**config.mk**
```make
export PLATFORM = ihp-sg13g2
export DESIGN_NAME = hsv_core_issue_token
export DESIGN_NICKNAME = d
export VERILOG_FILES = /design/src/rtl/hsv_core_pkg.sv /design/src/rtl/hsv_core_issue_scoreboard.sv /design/src/rtl/hsv_core_issue_token.sv
export SDC_FILE = /design/constraint.sdc
export NUM_CORES = 1
export LEC_CHECK = 0
export ABC_AREA = 0
export BUFFER_PORTS_ARGS = -buffer_cell sg13g2_buf_2
export CORE_MARGIN = 30
export CORE_UTILIZATION = 50
export CTS_CLUSTER_DIAMETER = 80
export DETAILED_ROUTE_END_ITERATION = 6
export GPL_TIMING_DRIVEN = 0
export MAX_ROUTING_LAYER = Metal4
export PLACE_DENSITY = 0.87
export SYNTH_ARGS = -nofsm -noshare
export SYNTH_HDL_FRONTEND = slang
export SYNTH_SLANG_ARGS = --single-unit
```
**constraint.sdc**
```tcl
create_clock -name clk_core -period 2.1 [get_ports clk_core]
set_input_delay 0.105 -clock clk_core [delete_from_list [all_inputs] [get_ports clk_core]]
set_output_delay 0.105 -clock clk_core [all_outputs]
set_load 0.01 [all_outputs]
```
**src/rtl/hsv_core_pkg.sv**
```systemverilog
// Shared issue/commit types: token, register masks and the per-instruction records.
// COMMON_DATA_T is shared with the commit stage so tokens and rd info line up.
package hsv_core_pkg;

   localparam int TOKEN_W  = 4;
   localparam int NUM_REGS = 32;

   typedef logic [TOKEN_W-1:0]          insn_token;
   typedef logic [NUM_REGS-1:0]         reg_mask;
   typedef logic [$clog2(NUM_REGS)-1:0] reg_addr;

   typedef struct packed {
      insn_token token;
      reg_addr   rd_addr;
      reg_mask   rd_mask;
   } common_data_t;

   typedef struct packed {
      common_data_t common;
      reg_mask      rs1_mask;
      reg_mask      rs2_mask;
      logic [31:0]  payload;
   } issue_data_t;

   // Issue input has the same layout; its token field is ignored and overwritten.
   typedef issue_data_t issue_insn_t;

   function automatic reg_mask insn_src_mask(input issue_insn_t insn);
      return insn.rs1_mask | insn.rs2_mask | insn.common.rd_mask;
   endfunction

endpackage

```
**src/rtl/hsv_core_issue_scoreboard.sv**
```systemverilog
// In-flight destination register scoreboard; hazard is combinational, pending updates in 1 cycle.
// HSV_ISSUE_COMMIT_BYPASS_EN lets same-cycle commit_mask clear hazards (commit-to-ready path).
module hsv_core_issue_scoreboard
   import hsv_core_pkg::*;
(
   input  logic    clk_core,
   input  logic    rst_core_n,
   input  logic    flush_req,
   input  logic    fire,
   input  reg_mask src_mask,
   input  reg_mask rd_mask,
   input  reg_mask commit_mask,
   output logic    hazard,
   output reg_mask pending_mask
);

   reg_mask busy;

   always_comb begin
`ifdef HSV_ISSUE_COMMIT_BYPASS_EN
      busy = pending_mask & ~commit_mask;
`else
      busy = pending_mask;
`endif
   end

   assign hazard = |(src_mask & busy);

   // New writer wins over a same-cycle release of the same register; x0 never tracked.
   always_ff @(posedge clk_core or negedge rst_core_n) begin
      if (!rst_core_n) begin
         pending_mask <= '0;
      end else if (flush_req) begin
         pending_mask <= '0;
      end else begin
         pending_mask <= (pending_mask & ~commit_mask)
                       | (fire ? (rd_mask & ~reg_mask'(1)) : '0);
      end
   end

endmodule

```
**src/rtl/hsv_core_issue_token.sv**
```systemverilog
// Issue token stamper: 1-cycle output register, stalls on RAW/WAW, full in-flight window or flush.
// Output held while out_ready_i is low; optional HSV_ISSUE_COMMIT_BYPASS_EN hazard bypass.
module hsv_core_issue_token
   import hsv_core_pkg::*;
#(
   parameter int MAX_INFLIGHT = 8
)
(
   input  logic        clk_core,
   input  logic        rst_core_n,
   input  logic        flush_req,
   output logic        flush_ack,
   input  issue_insn_t in_data,
   input  logic        in_valid_i,
   output logic        in_ready_o,
   output issue_data_t out_data,
   output logic        out_valid_o,
   input  logic        out_ready_i,
   input  reg_mask     commit_mask,
   input  logic        ctrl_commit,
   output reg_mask     pending_mask
);

   localparam int CNT_W = $clog2(MAX_INFLIGHT + 1);
   localparam logic [CNT_W-1:0] MAX_CNT = CNT_W'(MAX_INFLIGHT);

   if (MAX_INFLIGHT < 1 || MAX_INFLIGHT >= (1 << TOKEN_W)) begin : g_bad_cfg
      $error("MAX_INFLIGHT must be in [1, 2**TOKEN_W)");
   end

   insn_token        token;
   logic [CNT_W-1:0] inflight;
   logic [CNT_W-1:0] inflight_nxt;
   logic             hazard;
   logic             fire;
   issue_data_t      stamped;

   hsv_core_issue_scoreboard u_scoreboard (
      .clk_core     (clk_core),
      .rst_core_n   (rst_core_n),
      .flush_req    (flush_req),
      .fire         (fire),
      .src_mask     (insn_src_mask(in_data)),
      .rd_mask      (in_data.common.rd_mask),
      .commit_mask  (commit_mask),
      .hazard       (hazard),
      .pending_mask (pending_mask)
   );

   assign in_ready_o = !flush_req && !flush_ack && !hazard && (inflight < MAX_CNT)
                       && (!out_valid_o || out_ready_i);
   assign fire       = in_valid_i && in_ready_o;

   always_comb begin
      stamped              = in_data;
      stamped.common.token = token;
   end

   // A commit seen with nothing in flight is ignored so the count cannot underflow.
   always_comb begin
      inflight_nxt = inflight;
      if (fire) begin
         inflight_nxt = inflight_nxt + CNT_W'(1);
      end
      if (ctrl_commit && inflight != '0) begin
         inflight_nxt = inflight_nxt - CNT_W'(1);
      end
   end

   always_ff @(posedge clk_core or negedge rst_core_n) begin
      if (!rst_core_n) begin
         flush_ack   <= 1'b1;
         token       <= '0;
         inflight    <= '0;
         out_valid_o <= 1'b0;
         out_data    <= '0;
      end else begin
         flush_ack <= flush_req;
         if (flush_req) begin
            inflight    <= '0;
            out_valid_o <= 1'b0;
         end else begin
            inflight <= inflight_nxt;
            if (fire) begin
               out_valid_o <= 1'b1;
               out_data    <= stamped;
            end else if (out_ready_i) begin
               out_valid_o <= 1'b0;
            end
         end
         // Token restarts on the falling edge of the flush handshake, in step with commit.
         if (flush_ack && !flush_req) begin
            token <= '0;
         end else if (fire) begin
            token <= token + insn_token'(1);
         end
      end
   end

   a_commit_underflow: assert property (@(posedge clk_core) disable iff (!rst_core_n)
      !(ctrl_commit && !flush_req && inflight == '0));

endmodule

```
==> After elaboration in Yosys (flattened, before gate mapping) <==
Cells that the tools add are included.
{ "totals": {"regBits": 179, "input_bits": 175, "output_inout_bits": 172} }
{ "classes": {"n_lt_le_gt_ge": 1, "add_sub_neg": 3, "n_mux": 10, "bitwise": 7, "reduce_logical": 17} }
{ "ops": {"columns": ["op", "count"], "rows": [
  ["$or 32x32->32", 3],
  ["$and 32x32->32", 2],
  ["$mux 32", 2],
  ["$not 32->32", 1],
  ["$reduce_or 32->1", 1],
  ["$mux 4", 5],
  ["$add 4x1->4 const B", 2],
  ["$logic_and 1x1->1", 7],
  ["$logic_not 1->1", 4],
  ["$lt 4x4->1 const B", 1],
  ["$reduce_bool 4->1", 1],
  ["$sub 4x1->4 const B", 1],
  ["$mux 1", 3],
  ["$reduce_bool 3->1", 1],
  ["$reduce_and 2->1", 1],
  ["$reduce_bool 2->1", 1],
  ["$logic_or 1x1->1", 1],
  ["$not 1->1", 1]
]} }

==> Depth between registers and ports, before layout <==
Gate-level depths: netlist of run 1.
{ "logic_depth": {"depth_word": 13, "ltp_mapped": 10, "mapped_depth_nobuf": 7} }

==> Cells and area by module <==
A second synthesis of run 1 with hierarchy kept.
{ "unflattened": {"cells_unflattened": 538, "area_unflattened_um2": 13560.9} }
{ "by_module_without_submodules": {"columns": ["module", "seq_area_each_um2", "area_per_inst_um2", "cells_per_inst", "n_inst"], "rows": [
  ["hsv_core_issue_token", 7201.4, 10960.8, 383, 1],
  ["hsv_core_issue_scoreboard", 1567.6, 2600.1, 155, 1]
]} }

==> Worst setup path before layout of run 1 <==
No wires, ideal clock.
{ "synth_timing": {"path_kind": "reg2reg", "start": "reg out_valid_o", "end": "reg inflight[1]", "path_stages_with_launch": 9, "t_required_ns": 1.982, "n_path_buf": 1, "arrival_time_ns": 1.185, "path_slack_ns": 0.797, "cell_sequence": "dfrbpq_1 nor2b_1 nor4_1 nand4_1 nor3_2 and2_1 buf_8 mux2_1 mux2_1"} }
{ "synth_via": {"elab_chain_len": 8} }
{ "synth_lines": {"columns": ["element", "line_no", "source"], "rows": [
  ["from (decl)", "hsv_core_issue_token.sv:17", "output logic out_valid_o,"],
  ["from (signal assigned)", "hsv_core_issue_token.sv:75", "out_valid_o <= 1'b0;"],
  ["from (signal assigned)", "hsv_core_issue_token.sv:81", "out_valid_o <= 1'b0;"],
  ["from (signal assigned)", "hsv_core_issue_token.sv:85", "out_valid_o <= 1'b1;"],
  ["$logic_not 1->1 (*)", "hsv_core_issue_token.sv:51", "&& (!out_valid_o || out_ready_i);"],
  ["$logic_or 1x1->1 (*)", "hsv_core_issue_token.sv:51", null],
  ["$logic_and 1x1->1 (*)", "hsv_core_issue_token.sv:51", null],
  ["$logic_and 1x1->1 (*)", "hsv_core_issue_token.sv:52", "assign fire = in_valid_i && in_ready_o;"],
  ["$mux 4 (*)", "hsv_core_issue_token.sv:62", "if (fire) begin"],
  ["$sub 4x1->4", "hsv_core_issue_token.sv:66", "inflight_nxt = inflight_nxt - CNT_W'(1);"],
  ["$mux 4 (*)", "hsv_core_issue_token.sv:65", "if (ctrl_commit && inflight != '0) begin"],
  ["$mux 4 (*)", "hsv_core_issue_token.sv:79", "if (flush_req) begin"],
  ["to (signal assigned)", "hsv_core_issue_token.sv:83", "inflight <= inflight_nxt;"],
  ["to (decl)", "hsv_core_issue_token.sv:32", "logic [CNT_W-1:0] inflight;"]
]} }
Every way passes the cells marked *; elsewhere a longest branch is shown, timed or not.
A chain may end at the register's enable or synchronous reset.

==> Worst setup path after layout of run 1 <==
{ "layout_timing": {"start": "in in_data[98] in the netlist's numbering", "end": "reg out_data[26] in the netlist's numbering"} }
{ "layout_via": {"elab_chain_len": 9} }
{ "layout_lines": {"columns": ["element", "line_no", "source"], "rows": [
  ["from (decl)", "hsv_core_issue_token.sv:13", "input issue_insn_t in_data,"],
  ["$or 32x32->32", "hsv_core_pkg.sv:29", "return insn.rs1_mask | insn.rs2_mask | insn.common.rd_mask;"],
  ["$and 32x32->32", "hsv_core_issue_scoreboard.sv:27", "assign hazard = |(src_mask & busy);"],
  ["$reduce_or 32->1", "hsv_core_issue_scoreboard.sv:27", null],
  ["$logic_not 1->1", "hsv_core_issue_token.sv:50", "assign in_ready_o = !flush_req && !flush_ack && !hazard && (inflight < MAX_CNT)"],
  ["$logic_and 1x1->1 (2 in a row)", "hsv_core_issue_token.sv:50", null],
  ["$logic_and 1x1->1", "hsv_core_issue_token.sv:51", null],
  ["$logic_and 1x1->1", "hsv_core_issue_token.sv:52", null],
  ["$reduce_and 2->1 (no line)", null, null],
  ["to (signal assigned)", "hsv_core_issue_token.sv:86", "out_data <= stamped;"],
  ["to (decl)", "hsv_core_issue_token.sv:16", "output issue_data_t out_data,"]
]} }
No other way between the ends.

==> flow_summary_export.csv, run 1 <==
group,metric,value,unit
global_routing,grt_overflow_total,0,
cells_and_area,nets,1369,
outcome,violations,"fanout limit, setup timing",
global_routing,grt.busiest_layer,"Metal2",
global_routing,grt_use_metal2,33.64,%
global_routing,antenna_found_initial,0,
logic_synthesis,ys_ff_latch,179,
setup_path,worstPathRequired,2.34,ns
placement,io_buffer_count,342,
global_routing,grt_max_degree,17,
setup_path,r2r-start,"out_valid_o",
logic_synthesis,synth_nets,750,
power,power_density,638.2,nW/um^2
setup_path,r2r_cells,12,
logic_synthesis,ys_seq_area_share,64.89,%
timing,slew_headroom,86.07,%
logic_synthesis,ys.flop_type,"dfrbpq_1",
floorplanning,taps,0,
setup_path,crit_path_end_kind,"flop",
route,via_count,7737,
logic_synthesis,synth.distinct_cells,23,
timing,fanout_violations,1,
setup_path,crit_arrival,2.35,ns
logic_synthesis,synth_area,13510,sq um
floorplanning,die_w,224.4,um
power,p_leak,595.6,nW
route,dr.first_iter.drc_count,685,
global_routing,first_global_vias,7751,
clock_tree,cts_root_buf,"buf_8",
timing,fmax,476.1,MHz
floorplanning,start_util,50.65,%
clock_tree,clock_latency,0.38,ns
flow_run,drv_cap,0,
setup_path,critical_path_peak_fanout,8,
global_routing,grtUsageTotal,19.14,%
route,finalWirelength,54770,um
outcome,status,"complete, but fails checks",
timing,drv_slew,0,
route,drt_first_pass_iters,4,
cells_and_area,antenna_cells,0,
hold_path,hp-class,"input port to async pin",
setup_path,cp-start-kind,"input port",
setup_path,r2r-end,"out_data[26]",
timing,clock_skew,0.009288,ns
floorplanning,die_h,224.4,um
global_routing,use_metal4,1.227,%
cells_and_area,syn2layout_area_growth,58.35,%
clock_tree,cts_buffers,49,
power,power,0.01366,W
logic_synthesis,syn_area_per_cell,23.50,sq um
clock_tree,cts_tree,"built",
route,route.detailed.drc,0,
route,wl_per_cell,45.45,um
timing,timing.final.hold_violations,0,
placement,pre_cts_slack,-0.1908,ns
clock_tree,cts_buffer_depth,3,
global_routing,grt_pass1_wl,75040,um
timing,setup_viol,1,
global_routing,globalRoutemetal3Util,21.82,%
timing,setup_ws,-0.0002893,ns
clock_tree,clk_pin_slew,0.03,ns
floorplanning,core,26680,sq um
logic_synthesis,syn_inst,575,
floorplanning,die-area,50360,sq um
logic_synthesis,ys_warn_count,1,
clock_tree,cts.sinks,179,
power,ir_drop,11.07,mV
route,vias_per_cell,6.421,
floorplanning,io_pins,347,
clock_tree,htree_levels,5,
floorplanning,rows,43,
timing,worst_pin_slew,0.3494,ns
route,ant_nets,0,
setup_path,path_class,"input port to flop",
setup_path,reg2reg_slack,0.11,ns
placement,dp_hpwl,35360,um
timing,finalCritPeriodShare,100.0,%
cells_and_area,layout-drive-gt1-share,35.60,%
timing,period_needed,2.100,ns
placement,gp_congestion,0.7918,
-- placed cells by master, fill, tap and decap left out, drive strengths merged --
cell / instances
a21o: 1
a21oi: 34
a22oi: 15
and2: 5
buf: 473
dfrbpq: 179
dlygate4sd3: 168
inv: 21
mux2: 107
nand2: 97
nand2b: 33
nand3: 2
nand4: 6
nor2: 8
nor2b: 6
nor3: 8
nor4: 2
o21ai: 5
or2: 1
or3: 30
xnor2: 4
-- registers in the layout (all words and copies together), names as in the netlist --
name and count:
u_scoreboard.pending_mask 32, token 4, out_data 137, inflight 4
flush_ack 1, out_valid_o 1
-- metrics by stage --
| stage | area, sq um | hold WS (ns) | cells | util [%] | setup TNS [ns] |
|---|---|---|---|---|---|
| after global routing | 21400 | 0.08914 | 1205 | 80.20 | -0.02868 |
| final | 21400 | 0.1044 | 1205 | 80.20 | -0.0002893 |
| after detailed placement | 17010 | 0.2286 | 971 | 63.74 | -9.154 |
| after global placement | 16620 | 0.2194 | 917 | 62.27 | -56.45 |
| after CTS | 21340 | 0.02070 | 1202 | 79.99 | 0 |
| after floorplan | 13510 | 0.1597 | 575 | - | 0 |
-- synthesized netlist by cell type, types with 6 or more instances --
cell      number  share of area, %
nand2b_1      33               2.2
nor2b_1        6              0.40
buf_4          8              0.86
nor3_1         6              0.40
inv_1          8              0.32
buf_8         12               2.1
nor2_1         8              0.43
nand2_1       97               5.2
nand4_1        6              0.48
dfrbpq_1     179                65
a21oi_1       34               2.3
or3_1         30               2.8
a22oi_1       15               1.2
mux2_1       107                14
-- area by class of cell --
type | count | area, sq um
Multi-Input combinational cell | 364 | 4284
Clock buffer | 49 | 1504
Inverter | 8 | 43.55
Fill cell | 783 | 5284
Timing Repair Buffer | 568 | 6300
Sequential cell | 179 | 8769
Clock inverter | 13 | 70.76
Buffer | 24 | 428.2
-- worst max-delay path: stages --
cell and delay, ns:
dlygate4sd3_1 0.39, buf_2 0.11, or3_1 0.17, a22oi_1 0.16, nand4_1 0.16, buf_2 0.13
nor3_1 0.11, nand3_1 0.10, buf_4 0.12, buf_8 0.09, buf_2 0.17, buf_8 0.12
buf_1 0.20, mux2_1 0.22
-- logic make-up after synthesis --
| family | after synthesis | synth area share (%) |
|---|---|---|
| XOR/XNOR | 4 | 0.4297 |
| AO/OA/AOI/OAI | 55 | 3.916 |
| flip-flops | 179 | 64.89 |
| buffers and inverters | 32 | 3.491 |
| AND/OR/NAND/NOR | 198 | 12.90 |
| multiplexers | 107 | 14.37 |
-- where the power goes --
group / total (W) / internal [W] / switching (W)
logic: 0.00320 / 0.00162 / 0.00157
clock network: 0.00346 / 0.00228 / 0.00118
registers: 0.00700 / 0.00642 / 0.000572
-- metal layers --
layer	routed length [um]	share of wire, %	up-vias
Metal2	26630	49	3934
Metal5	0	0	-
Metal4	3323	6.1	0
Metal1	-	-	3384
Metal3	24820	45	419
-- worst max path at each step --
stage,startpoint,endpoint,slack [ns]
after floorplan,out_valid_o,inflight[1],0.80
after global placement,rst_core_n,out_data[7],-0.37
after detailed placement,in_data[127],out_data[56],-0.19
after CTS,in_data[113],u_scoreboard.pending_mask[14],0.0008
after global routing,in_data[98],out_data[105],-0.01
final,in_data[98],out_data[26],-0.0003
-- repair_timing --
| action | CTS | global route |
|---|---|---|
| endpoints found under the setup margin | 98 | 103 |
| setup buffers | 1 | 3 |
| pin swaps | 1 | 3 |
| hold endpoints to repair | 170 | 0 |
| resized for setup | 4 | 8 |
| hold buffers | 168 | 0 |
Note: power is estimated with default switching activity, not from simulation.
==> inputs of run 2 (changes only) <==
--- a/config.mk
+++ b/config.mk
@@ -5,7 +5,7 @@
 export SDC_FILE = /design/constraint.sdc
 export NUM_CORES = 1
 export LEC_CHECK = 0
-export ABC_AREA = 0
+export ABC_AREA = 1
 export BUFFER_PORTS_ARGS = -buffer_cell sg13g2_buf_2
 export CORE_MARGIN = 30
 export CORE_UTILIZATION = 50
@@ -13,7 +13,7 @@
 export DETAILED_ROUTE_END_ITERATION = 6
 export GPL_TIMING_DRIVEN = 0
 export MAX_ROUTING_LAYER = Metal4
-export PLACE_DENSITY = 0.87
+export PLACE_DENSITY = 0.86
 export SYNTH_ARGS = -nofsm -noshare
 export SYNTH_HDL_FRONTEND = slang
 export SYNTH_SLANG_ARGS = --single-unit
==> run 2 against run 1 <==
  * The run ends with fanout limit unresolved
  * Area after synthesis grew 5.1%
  * Routed wire length is 1.6% lower
  * Worst hold slack got worse by 0.080 ns
==> flow_summary_export.csv, run 2 <==
group,metric,value,unit
outcome,status,"complete, but fails checks",
outcome,violations,"fanout limit",
floorplanning,die_w,228.5,um
power,pwr-share-seq,51.5,%
logic_synthesis,ys.flop_type,"dfrbpq_1",
cells_and_area,reg_top3,"out_data x137, u_scoreboard.pending_mask x32",
clock_tree,cts_buffers,49,
timing,drv_slew,0,
setup_path,path_class,"input port to flop",
floorplanning,die_h,228.5,um
setup_path,crit_arrival,2.26,ns
setup_path,cp.depth,16,
logic_synthesis,ys_seq_area_share,61.75,%
global_routing,globalRoutemetal3Util,18.90,%
route,vias_per_cell,6.148,
clock_tree,htree_levels,5,
timing,finalCritPeriodShare,95.48,%
power,p_sw,0.003168,W
timing,grt_setup_unrepaired,"false",
setup_path,cp-start-kind,"input port",
setup_path,worstPathRequired,2.36,ns
setup_path,r2r-end,"out_data[58]",
global_routing,antenna_found_initial,0,
floorplanning,taps,0,
route,route.detailed.drc,0,
power,ir_drop,17.34,mV
route,ant_nets,0,
logic_synthesis,synth_area,14200,sq um
cells_and_area,nets,1519,
timing,tns,0,ns
timing,slew_headroom,85.83,%
timing,period_needed,2.005,ns
route,wl_per_cell,39.75,um
logic_synthesis,synth_nets,900,
logic_synthesis,ys_ff_latch,179,
cells_and_area,final_common_cell,"buf_2",
route,finalWirelength,53870,um
cells_and_area,final_cell_mix,"buf_2 (357), dfrbpq_1 (179), dlygate4sd3_1 (170)",
clock_tree,cts_root_buf,"buf_8",
timing,worst_pin_slew,0.3554,ns
global_routing,grt_pass1_wl,74140,um
logic_synthesis,synth.distinct_cells,25,
power,p_int,0.01026,W
global_routing,first_global_vias,8454,
floorplanning,io_pins,347,
logic_synthesis,synth.top_cells.by_area,"dfrbpq_1 (62%), mux2_1 (13%), nand2_1 (5.6%)",
setup_path,slowest_stage,"dlygate4sd3_1",
global_routing,grt_overflow_total,0,
setup_path,critical_path_peak_fanout,8,
setup_path,critical_path.top_delay_family,"buffers and inverters",
flow_run,drv_cap,0,
logic_synthesis,syn_inst,725,
setup_path,path_cells,"dlygate4sd3_1 -> buf_2 -> nor2_1 -> nand2b_1 -> nand2_1 -> nand2_1 -> nor2b_1 -> nand2_1 -> nor2_2 -> nand4_1 -> buf_2 -> buf_4 -> buf_2 -> buf_4 -> buf_1 -> mux2_1",
global_routing,grt.busiest_layer,"Metal2",
power,comb_power_share,22.9,%
timing,timing.final.hold_violations,0,
setup_path,slowest_delay,0.37,ns
timing,clock_skew,0.007752,ns
timing,hold_slack,0.02414,ns
cells_and_area,antenna_cells,0,
cells_and_area,layout-drive-gt1-share,32.18,%
power,power_density,607.8,nW/um^2
route,dr.first_iter.drc_count,673,
power,p_leak,606.3,nW
placement,pre_cts_slack,-0.03037,ns
setup_path,timing.critical_path.from,"in_data[72]",
logic_synthesis,yosysMostFrequentCell,"dfrbpq_1",
setup_path,reg2reg_slack,0.19,ns
setup_path,r2r-start,"inflight[3]",
cells_and_area,fin_util,79.05,%
global_routing,use_metal4,2.304,%
global_routing,grt_max_degree,17,
setup_path,crit_buf_inv,7,
cells_and_area,syn2layout_area_growth,55.54,%
setup_path,crit_path_end_kind,"flop",
timing,fanout_violations,1,
logic_synthesis,synth_area_leader_cell,"dfrbpq_1",
placement,dp_hpwl,36940,um
power,swShare,23.59,%
route,via_count,8330,
timing,setup_viol,0,
clock_tree,cts_buffer_depth,3,
setup_path,r2r_cells,14,
logic_synthesis,ys_warn_count,1,
route,drt_first_pass_iters,6,
cells_and_area,largest_reg_flops,137,
logic_synthesis,syn_area_per_cell,19.59,sq um
timing,fmax,498.7,MHz
logic_synthesis,synth_common_cells,"dfrbpq_1 (179), nand2_1 (110), mux2_1 (98)",
cells_and_area,top_register,"out_data",
clock_tree,clock_latency,0.38,ns
floorplanning,rows,44,
setup_path,crit_path_end,"out_data[58]",
logic_synthesis,synth_top_area_share,61.75,%
timing,setup_ws,0.09495,ns
hold_path,hp-class,"input port to flop",
clock_tree,postCtsSetupBuffers,0,
clock_tree,cts_tree,"built",
placement,io_buffer_count,342,
floorplanning,core,27940,sq um
clock_tree,clk_pin_slew,0.03,ns
global_routing,grt_use_metal2,33.70,%
clock_tree,cts.sinks,179,
floorplanning,die-area,52230,sq um
global_routing,grtUsageTotal,18.35,%
floorplanning,start_util,50.82,%
placement,gp_congestion,0.7625,
power,power_frac_clock,25.6,%
-- run 2: worst min-delay path by stage --
| stage | from | end | slack, ns | cells after the start |
|---|---|---|---|---|
| after floorplan | commit_mask[0] | u_scoreboard.pending_mask[0] | 0.16 | 1 |
| after global placement | commit_mask[0] | u_scoreboard.pending_mask[0] | 0.23 | 2 |
| after detailed placement | commit_mask[0] | u_scoreboard.pending_mask[0] | 0.23 | 2 |
| after CTS | ctrl_commit | inflight[0] | 0.01 | 4 |
| after global routing | ctrl_commit | inflight[0] | 0.02 | 4 |
| final | ctrl_commit | inflight[0] | 0.02 | 4 |
-- run 2: cell type report --
type,instances,area [sq um]
buffer,25,279.4
clock buffer,49,1504
clock inverter,13,70.76
fill,983,5853
inverter,74,402.8
multi-input combinational,447,4761
sequential,179,8769
timing repair buffer,568,6301
-- run 2: metrics by stage --
stage	total power (W)	cells	cell area, sq um
after floorplan	0.007994	725	14200
after CTS	0.01325	1355	22060
after detailed placement	0.009657	1123	17710
final	0.01343	1355	22090
after global placement	0.009530	1067	17300
after global routing	0.01387	1355	22090
-- run 2: logic make-up after synthesis --
logic type | after synthesis | share of synthesized area (%)
xor gates and xnor gates | 4 | 0.4088
and+or+nand+nor | 259 | 15.00
DFF | 179 | 61.75
AOI/OAI and AO/OA | 86 | 5.519
buffers and inverters | 99 | 4.804
muxes | 98 | 12.52
-- run 2: power groups by stage --
stage               logic (W)  clock network, W  registers (W)
global route          0.00329           0.00358        0.00699
global placement      0.00269                 0        0.00684
detailed placement    0.00279                 0        0.00687
CTS                   0.00301           0.00339        0.00685
finish                0.00308           0.00344        0.00691
floorplan            0.000941                 0        0.00705
-- run 2: timing repair --
action,CTS,global route
gates resized for setup,0,9
hold endpoints to repair,168,0
endpoints found under the setup margin,0,101
hold buffers,170,0
-- run 2: worst min-delay path: stages --
cell	delay (ns)
buf_2	0.05
nand2_1	0.08
nand3_1	0.07
a21oi_1	0.06
-- run 2: layer usage --
| metal | wire length (um) | vias to the layer above |
|---|---|---|
| Metal4 | 4463 | 0 |
| Metal1 | - | 3773 |
| Metal2 | 27450 | 4100 |
| Metal3 | 21960 | 457 |
| Metal5 | 0 | - |
==> inputs of run 3 (changes only) <==
--- a/config.mk
+++ b/config.mk
@@ -14,6 +14,7 @@
 export GPL_TIMING_DRIVEN = 0
 export MAX_ROUTING_LAYER = Metal4
 export PLACE_DENSITY = 0.86
+export RECOVER_POWER = 25
 export SYNTH_ARGS = -nofsm -noshare
 export SYNTH_HDL_FRONTEND = slang
 export SYNTH_SLANG_ARGS = --single-unit
==> constraint.sdc (replaced) <==
create_clock -name clk_core -period 2 [get_ports clk_core]
set_input_delay 0.1 -clock clk_core [delete_from_list [all_inputs] [get_ports clk_core]]
set_output_delay 0.1 -clock clk_core [all_outputs]
set_load 0.005 [all_outputs]
==> run 3 against run 2 <==
  * The flow finishes with violations (DRC, fanout limit)
  * Worst hold slack worse by 0.023 ns
  * Clock skew increased by 0.013 ns
  * Die area did not move
  * Worst setup slack better by 0.022 ns
  * Sequential cell count is the same
  * Cell count unchanged
  * Sequential power grew 4.9%
  * Routed wire length about the same
  * Critical path type unchanged
  * Highest routed layer unchanged
==> flow_summary_export.csv, run 3 (synthesized netlist as in run 2, its figures left out) <==
group,metric,value,unit
floorplanning,core,27940,sq um
power,p_leak,606.9,nW
route,via_count,8325,
route,drt_first_pass_iters,7,
floorplanning,taps,0,
route,ant_nets,0,
route,vias_per_cell,6.144,
global_routing,grt_pass1_wl,74070,um
placement,pre_cts_slack,-0.1254,ns
power,ir_drop,8.696,mV
cells_and_area,multi_input_area,4779,sq um
clock_tree,postCtsSetupBuffers,0,
flow_run,drv_cap,0,
cells_and_area,top_register,"out_data",
clock_tree,cts_tree,"built",
route,dr.first_iter.drc_count,663,
clock_tree,cts_buffer_depth,3,
cells_and_area,reg_top3,"out_data x137, u_scoreboard.pending_mask x32",
timing,setup_viol,0,
timing,clock_skew,0.02096,ns
outcome,status,"complete, but fails checks",
floorplanning,die_h,228.5,um
setup_path,crit_arrival,2.15,ns
outcome,violations,"DRC, fanout limit",
cells_and_area,layout-drive-gt1-share,32.77,%
clock_tree,clock_latency,0.39,ns
clock_tree,cts_root_buf,"buf_8",
floorplanning,die-area,52230,sq um
floorplanning,rows,44,
clock_tree,cts_buffers,49,
route,finalWirelength,53910,um
hold_path,min_from,"ctrl_commit",
setup_path,crit_path_end_kind,"flop",
floorplanning,die_w,228.5,um
global_routing,first_global_vias,8450,
clock_tree,htree_levels,5,
timing,worst_pin_slew,0.3501,ns
power,power_density,625.9,nW/um^2
timing,slew_headroom,86.04,%
cells_and_area,fillers,970,
setup_path,path_class,"input port to flop",
timing,finalCritPeriodShare,94.15,%
setup_path,worstPathRequired,2.26,ns
timing,drv_slew,0,
setup_path,timing.critical_path.from,"in_data[94]",
placement,io_buffer_count,342,
route,metal4_length,4788,um
placement,dp_hpwl,36940,um
timing,fmax,531.1,MHz
cells_and_area,final_common_cell,"buf_2",
hold_path,hp-class,"input port to flop",
global_routing,antenna_found_initial,0,
setup_path,critical_path_peak_fanout,8,
timing,fanout_violations,1,
cells_and_area,largest_reg_flops,137,
global_routing,grtUsageTotal,18.34,%
timing,period_needed,1.883,ns
cells_and_area,antenna_cells,0,
timing,hold_slack,0.001446,ns
cells_and_area,seq_area,8769,sq um
global_routing,grt_overflow_total,0,
floorplanning,io_pins,347,
cells_and_area,nets,1519,
clock_tree,clk_pin_slew,0.03,ns
route,top_layer,"Metal4",
floorplanning,start_util,50.82,%
cells_and_area,syn2layout_area_growth,55.74,%
global_routing,grt_max_degree,17,
route,wl_per_cell,39.79,um
route,route.detailed.drc,1,
cells_and_area,fin_util,79.16,%
placement,gp_congestion,0.7625,
cells_and_area,final_cell_mix,"buf_2 (359), dfrbpq_1 (179), dlygate4sd3_1 (170)",
route,wl_metal2,27310,um
setup_path,r2r-start,"u_scoreboard.pending_mask[1]",
setup_path,cp-start-kind,"input port",
route,wl_metal3,21820,um
timing,timing.final.hold_violations,0,
clock_tree,cts.sinks,179,
timing,setup_ws,0.1170,ns
-- run 3: cell types whose count changed in the layout (fill, tap and decap cells not counted) --
cell,previous run,this run
buf_1,54,51
nand2_1,109,106
nand2_2,6,9
buf_2,357,359
nor2_1,50,48
nor2_2,5,7
buf_4,12,13
-- run 3: power by group --
part | switching (W) | internal [W] | total (W)
logic | 0.00133 | 0.00165 | 0.00298
clock network | 0.00121 | 0.00240 | 0.00361
registers | 0.000533 | 0.00672 | 0.00725
-- run 3: what timing repair did --
item,in CTS,in global routing
pin swaps,0,1
setup endpoints to repair,17,101
hold buffers,170,0
hold endpoints to repair,168,0
resized for setup,2,17
-- run 3: path summary, 6_finish.rpt --
path,end,slack (ns),depth (start not counted)
worst max-delay path,out_data[74],0.12,16
worst min-delay path,inflight[0],0.001,4
worst max register to register,out_data[74],0.13,12
worst min register to register,out_data[54],0.29,2
max in group asynchronous,out_data[86],1.04,5
min in group asynchronous,token[2],0.09,2
-- run 3: layer usage --
layer | up-vias | track usage [%]
Metal1 | 3763 | -
Metal2 | 4054 | 33.36
Metal5 | - | -
Metal3 | 508 | 18.90
Metal4 | 0 | 2.617
-- run 3: per-stage QoR --
stage                     cell area, sq um  std cells  setup TNS (ns)  total power (W)
after floorplan                      14200        725               0         0.008152
after global placement               17300       1067          -78.56         0.009760
after detailed placement             17710       1123          -3.863         0.009893
after CTS                            22060       1355               0          0.01367
after global routing                 22120       1355        -0.01154          0.01432
final                                22120       1355               0          0.01384
-- run 3: worst max-delay path, stage by stage --
cell	delay, ns
dlygate4sd3_1	0.37
buf_2	0.08
inv_1	0.07
nand3_1	0.15
nand2_2	0.09
nand2_1	0.06
nor2_1	0.06
nand2_1	0.09
nor2_2	0.07
nand4_1	0.09
buf_2	0.15
buf_4	0.11
buf_2	0.15
buf_4	0.11
buf_1	0.19
mux2_1	0.19
-- run 3: cell type report --
class,count,share of cell area (%)
multi-input combinational,447,21.61
clock inverter,13,0.3199
sequential,179,39.65
timing repair buffer,568,28.54
buffer,25,1.263
clock buffer,49,6.801
inverter,74,1.821
